===== config.mk =====
export PLATFORM = ihp-sg13g2
export DESIGN_NAME = wb_redirect_stage
export DESIGN_NICKNAME = d
export VERILOG_FILES = /design/src/rtl/wb_redirect_stage.sv
export SDC_FILE = /design/constraint.sdc
export NUM_CORES = 1
export LEC_CHECK = 0
export BUFFER_PORTS_ARGS = -buffer_cell sg13g2_buf_2
export CAP_MARGIN = 40
export CORE_ASPECT_RATIO = 1.2
export CORE_MARGIN = 24
export CORE_UTILIZATION = 50
export DETAILED_ROUTE_END_ITERATION = 8
export PLACE_DENSITY = 0.85
export SLEW_MARGIN = 5
export SYNTH_ARGS = -nofsm -noshare
export SYNTH_HDL_FRONTEND = slang
export SYNTH_SLANG_ARGS = --single-unit

===== constraint.sdc =====
create_clock -name clk -period 2.4 [get_ports clk]
set_clock_uncertainty 0.15 [all_clocks]
set_input_delay 0.24 -clock clk [delete_from_list [all_inputs] [get_ports clk]]
set_output_delay 0.24 -clock clk [all_outputs]
set_load 0.01 [all_outputs]

===== src/rtl/wb_redirect_stage.sv =====
// Writeback/redirect stage: selects rf write data, resolves branches/jumps, drives flush and counters.
// Latency: 1 cycle for all outputs. No backpressure: one instruction is accepted or squashed every cycle.
// Squashing: after a taken redirect the next FLUSH_CYCLES slots are squashed while flush_out is high.
module wb_redirect_stage #(
    parameter int DATA_W       = 32,
    parameter int REG_AW       = 6,
    parameter int FLUSH_CYCLES = 3
) (
    input  logic              clk,
    input  logic              rst_n,
    input  logic              valid_in,
    input  logic              n_in,
    input  logic              z_in,
    input  logic              mem_to_reg_in,
    input  logic              reg_wrt_in,
    input  logic              branch_z_in,
    input  logic              branch_n_in,
    input  logic              jump_in,
    input  logic              jump_mem_in,
    input  logic [DATA_W-1:0] mem_out_in,
    input  logic [DATA_W-1:0] alu_out_in,
    input  logic [REG_AW-1:0] rd_in,
    output logic              rf_we,
    output logic [REG_AW-1:0] rf_waddr,
    output logic [DATA_W-1:0] rf_wdata,
    output logic              pc_redirect,
    output logic [DATA_W-1:0] pc_target,
    output logic              flush_out,
    output logic [31:0]       retired_cnt,
    output logic [31:0]       squashed_cnt
);

    typedef enum logic {IDLE, FLUSH} state_t;

    state_t      state, state_nxt;
    logic [3:0]  flush_cnt, flush_cnt_nxt;
    logic        commit, squash, taken;
    logic [DATA_W-1:0] target_sel;

    // State register
    always_ff @(posedge clk or negedge rst_n) begin
        if (!rst_n) begin
            state     <= IDLE;
            flush_cnt <= 4'd0;
        end else begin
            state     <= state_nxt;
            flush_cnt <= flush_cnt_nxt;
        end
    end

    // Next-state logic; squashed slots never reload the counter
    always_comb begin
        state_nxt     = state;
        flush_cnt_nxt = flush_cnt;
        case (state)
            IDLE: begin
                if (taken) begin
                    state_nxt     = FLUSH;
                    flush_cnt_nxt = 4'(FLUSH_CYCLES);
                end
            end
            FLUSH: begin
                flush_cnt_nxt = flush_cnt - 4'd1;
                if (flush_cnt == 4'd1) state_nxt = IDLE;
            end
            default: begin
                state_nxt     = IDLE;
                flush_cnt_nxt = 4'd0;
            end
        endcase
    end

    // Output decode
    always_comb begin
        commit     = valid_in & (flush_cnt == 4'd0);
        squash     = valid_in & (flush_cnt != 4'd0);
        taken      = commit & ((branch_z_in & z_in) | (branch_n_in & n_in) | jump_in | jump_mem_in);
        target_sel = jump_mem_in ? mem_out_in : alu_out_in;
    end

    always_ff @(posedge clk or negedge rst_n) begin
        if (!rst_n) begin
            rf_we        <= 1'b0;
            rf_waddr     <= '0;
            rf_wdata     <= '0;
            pc_redirect  <= 1'b0;
            pc_target    <= '0;
            flush_out    <= 1'b0;
            retired_cnt  <= 32'd0;
            squashed_cnt <= 32'd0;
        end else begin
            rf_we        <= commit & reg_wrt_in;
            rf_waddr     <= rd_in;
            rf_wdata     <= mem_to_reg_in ? mem_out_in : alu_out_in;
            pc_redirect  <= taken;
            if (taken) pc_target <= target_sel;
            flush_out    <= (flush_cnt_nxt != 4'd0);
            retired_cnt  <= retired_cnt + 32'(commit);
            squashed_cnt <= squashed_cnt + 32'(squash);
        end
    end

endmodule


==> load_flow_metrics.sql <==
INSERT INTO impl_metrics (metric_group, metric, value, unit) VALUES
('outcome', 'status', 'complete, but fails checks', ''),
('outcome', 'violations_in_the_final_reports', 'fanout limit', ''),
('place', 'place_hpwl', '19790', 'µm'),
('setup_path', 'crit_type', 'flop to flop', ''),
('timing', 'fmax', '570.2', 'MHz'),
('place', 'gpl.final_weighted_congestion', '0.6282', ''),
('detailed_routing', 'drt_wl_total', '29110', 'µm'),
('timing', 'setup_violations', '0', ''),
('synthesis', 'yosys.cell_types.count', '27', ''),
('synthesis', 'synth_top_area_cell', 'sg13g2_dfrbpq_1', ''),
('detailed_routing', 'metal4RoutedLength', '1127', 'µm'),
('min_path', 'number_of_cells_on_the_worst_hold_path', '3', ''),
('setup_path', 'timing.critical_path.to_type', 'flop', ''),
('min_path', 'hold_path.class', 'input pin to flop', ''),
('detailed_routing', 'first_iter_violations', '397', ''),
('pwr', 'static-leakage-power', '560.9', 'nW'),
('timing', 'setup_tns', '0', 'ps'),
('clock_tree', 'tritoncts', 'built', ''),
('global_routing', 'number_of_global_route_vias_before_repair', '5375', ''),
('setup_path', 'path_max_fanout', '8', ''),
('detailed_routing', 'ant_nets', '0', ''),
('pwr', 'totalPowerFinal', '7.878', 'mW'),
('synthesis', 'postSynthNetCount', '549', ''),
('timing', 'drv_fanout', '1', ''),
('global_routing', 'globalRouteOverflowTotal', '0', ''),
('pwr', 'worst_vdd_drop', '8757', 'µV'),
('clock_tree', 'cts_num_sinks', '142', ''),
('floorplanning', 'coreArea', '22390', 'µm²'),
('flow_run', 'max-cap-violations', '0', ''),
('synthesis', 'synthesis.area_per_instance', '24.40', 'µm²'),
('floorplanning', 'die_height', '213.5', 'µm'),
('layout', 'n_fill_cell', '858', ''),
('layout', 'antenna-diode-count', '0', ''),
('setup_path', 'arrival', '1840', 'ps'),
('detailed_routing', 'routed_via_density', '6.036', ''),
('clock_tree', 'numCtsBuffers', '49', ''),
('detailed_routing', 'metal3_wirelength', '12460', 'µm'),
('layout', 'drive_above_1_share', '32.66', '%'),
('detailed_routing', 'metal2Wirelength', '15520', 'µm'),
('synthesis', 'mapped_cells', '468', ''),
('floorplanning', 'start_util', '50.99', '%'),
('synthesis', 'synth-seq-area-share', '60.93', '%'),
('floorplanning', 'placement_rows', '43', ''),
('detailed_routing', 'drcViolationCount', '0', ''),
('floorplanning', 'dieArea', '39710', 'µm²'),
('timing', 'period_share', '73.07', '%'),
('clock_tree', 'clk_pin_slew_worst_paths', '20', 'ps'),
('timing', 'final-max-slew-violation-count', '0', ''),
('timing', 'hold_slack', '30.99', 'ps'),
('synthesis', 'synth-warning-count', '1', ''),
('synthesis', 'synthTopCellsByArea', 'sg13g2_dfrbpq_1, sg13g2_mux2_1, sg13g2_xnor2_1', ''),
('setup_path', 'rr_worst_depth', '6', ''),
('detailed_routing', 'route.detailed.wl_per_inst', '34.69', 'µm'),
('clock_tree', 'cts.htree.levels', '5', ''),
('floorplanning', 'die_width', '186.0', 'µm'),
('synthesis', 'yosys_register_bits', '142', ''),
('global_routing', 'grt_antenna_before_repair', '0', ''),
('synthesis', 'synth_top_area_share', '60.93', '%'),
('detailed_routing', 'detailroute.via_count', '5064', ''),
('setup_path', 'startpoint_type', 'flop', ''),
('timing', 'timing.max_slew.rel_slack', '80.33', '%'),
('place', 'io_buffers', '217', ''),
('global_routing', 'largest_net_degree_at_the_start_of_global_routing', '17', ''),
('timing', 'finalHoldViolCount', '0', ''),
('global_routing', 'global_route_wire_length_before_repair', '42830', 'µm'),
('timing', 'timing.final.crit_period', '1754', 'ps'),
('detailed_routing', 'highest_layer', 'Metal4', ''),
('floorplanning', 'num_io_pins', '218', ''),
('global_routing', 'grt_use_total', '9.765', '%'),
('clock_tree', 'clock_latency', '360', 'ps'),
('layout', 'nets', '908', ''),
('synthesis', 'mappedNetlistArea', '11420', 'µm²'),
('timing', 'grt_setup_unrepaired', 'no', ''),
('clock_tree', 'max-clock-path-buffers', '3', ''),
('setup_path', 'required', '2490', 'ps'),
('floorplanning', 'tapCellCount', '0', ''),
('layout', 'syn_to_final_growth', '40.97', '%'),
('timing', 'tightest_slew', '493.2', 'ps'),
('detailed_routing', 'drt_pre_antenna_iters', '4', ''),
('clock_tree', 'clock_tree.root_cell', 'sg13g2_buf_8', ''),
('setup_path', 'r2r_setup_slack', '650', 'ps'),
('pwr', 'power_density', '489.5', 'nW/µm²');
-- state kept, by name (all words and copies together), names as in the netlist --
name          cells
state             1
pc_redirect       1
flush_cnt         4
rf_we             1
rf_waddr          6
pc_target        32
flush_out         1
squashed_cnt     32
retired_cnt      32
rf_wdata         32
-- metal layers --
metal | track usage, % | vias to the layer above
Metal5 | 0 | -
Metal4 | 0.6309 | 0
Metal3 | 14.70 | 132
Metal2 | 24.89 | 2441
Metal1 | - | 2491
-- where the power goes --
group	internal [mW]	total (mW)	switching, mW
clock	1.99	2.85	0.863
combinational	0.569	1.05	0.481
sequential	3.76	3.97	0.213
-- cell usage after synthesis (all sizes together) --
cell and n:
nor4 6, nand4 35, and2 17, a22oi 2, o21ai 1, xor2 9, and3 4, mux2 96
nand3 19, xnor2 58, nand2b 1, inv 5, nand2 19, nor3 6, a21oi 1, or4 1
and4 7, buf 30, nor2 7, or2 2, dfrbpq 142
-- critical path, cell delays in order, from the launching register on --
cell and delay [ps]:
sg13g2_dfrbpq_1 240, sg13g2_nor4_2 300, sg13g2_and2_1 220, sg13g2_nand2_2 140
sg13g2_buf_1 180, sg13g2_buf_1 220, sg13g2_mux2_1 190
-- cells by family (layout without fill, tap and decap cells) --
logic type | count (synthesis) | count (layout) | share of synthesized area, %
AOI/OAI and AO/OA | 4 | 4 | 0.3489
xor gates and xnor gates | 67 | 67 | 8.517
buffers and inverters | 35 | 406 | 3.877
DFF | 142 | 142 | 60.93
muxes | 96 | 96 | 15.26
and+or+nand+nor | 124 | 124 | 11.08
-- placed cells by master, fill, tap and decap left out, types with 5 or more instances in the layout --
cell,synthesis,final
sg13g2_buf_2,6,219
sg13g2_dfrbpq_1,142,142
sg13g2_mux2_1,96,96
sg13g2_dlygate4sd3_1,0,73
sg13g2_xnor2_1,58,58
sg13g2_buf_1,12,46
sg13g2_nand4_1,35,35
sg13g2_buf_8,11,33
sg13g2_inv_1,5,19
sg13g2_nand3_1,19,19
sg13g2_nand2_1,18,18
sg13g2_and2_1,17,17
sg13g2_buf_16,0,16
sg13g2_xor2_1,9,9
sg13g2_and4_1,7,7
sg13g2_nor2_1,7,7
sg13g2_nor3_1,5,5
-- metrics by stage --
| stage | std cells | setup slack, ps | instance area [µm²] | utilization, % |
|---|---|---|---|---|
| after floorplan | 468 | 1008 | 11420 | - |
| after global placement | 703 | 770.7 | 13320 | 59.50 |
| after detailed placement | 703 | 672.9 | 13320 | 59.50 |
| after CTS | 839 | 667.2 | 16100 | 71.88 |
| after global routing | 839 | 509.9 | 16100 | 71.88 |
| final | 839 | 646.2 | 16100 | 71.88 |
-- final timing paths --
kind                                  from         endpoint
min in group asynchronous            rst_n      rf_wdata[8]
min                         alu_out_in[18]    pc_target[18]
max in group asynchronous            rst_n    pc_target[26]
max reg2reg                   flush_cnt[1]    pc_target[29]
min reg2reg                retired_cnt[31]  retired_cnt[31]
max                           flush_cnt[1]    pc_target[29]
-- cell type report --
class | count | area [µm²] | share of cell area [%]
clock buffers | 49 | 1504 | 9.345
clock inverters | 14 | 76.20 | 0.4735
inverters | 5 | 27.22 | 0.1691
multi-input cells | 291 | 4019 | 24.97
flip-flops and latches | 142 | 6956 | 43.22
repair buffers | 338 | 3513 | 21.82
-- timing repair --
action / 4_1_cts / 5_1_grt
hold endpoints to repair: 46 / 0
resized for setup: 0 / 0
hold buffers: 73 / 0
setup buffers: 0 / 0
No activity file was read; power rests on OpenSTA's default activity.
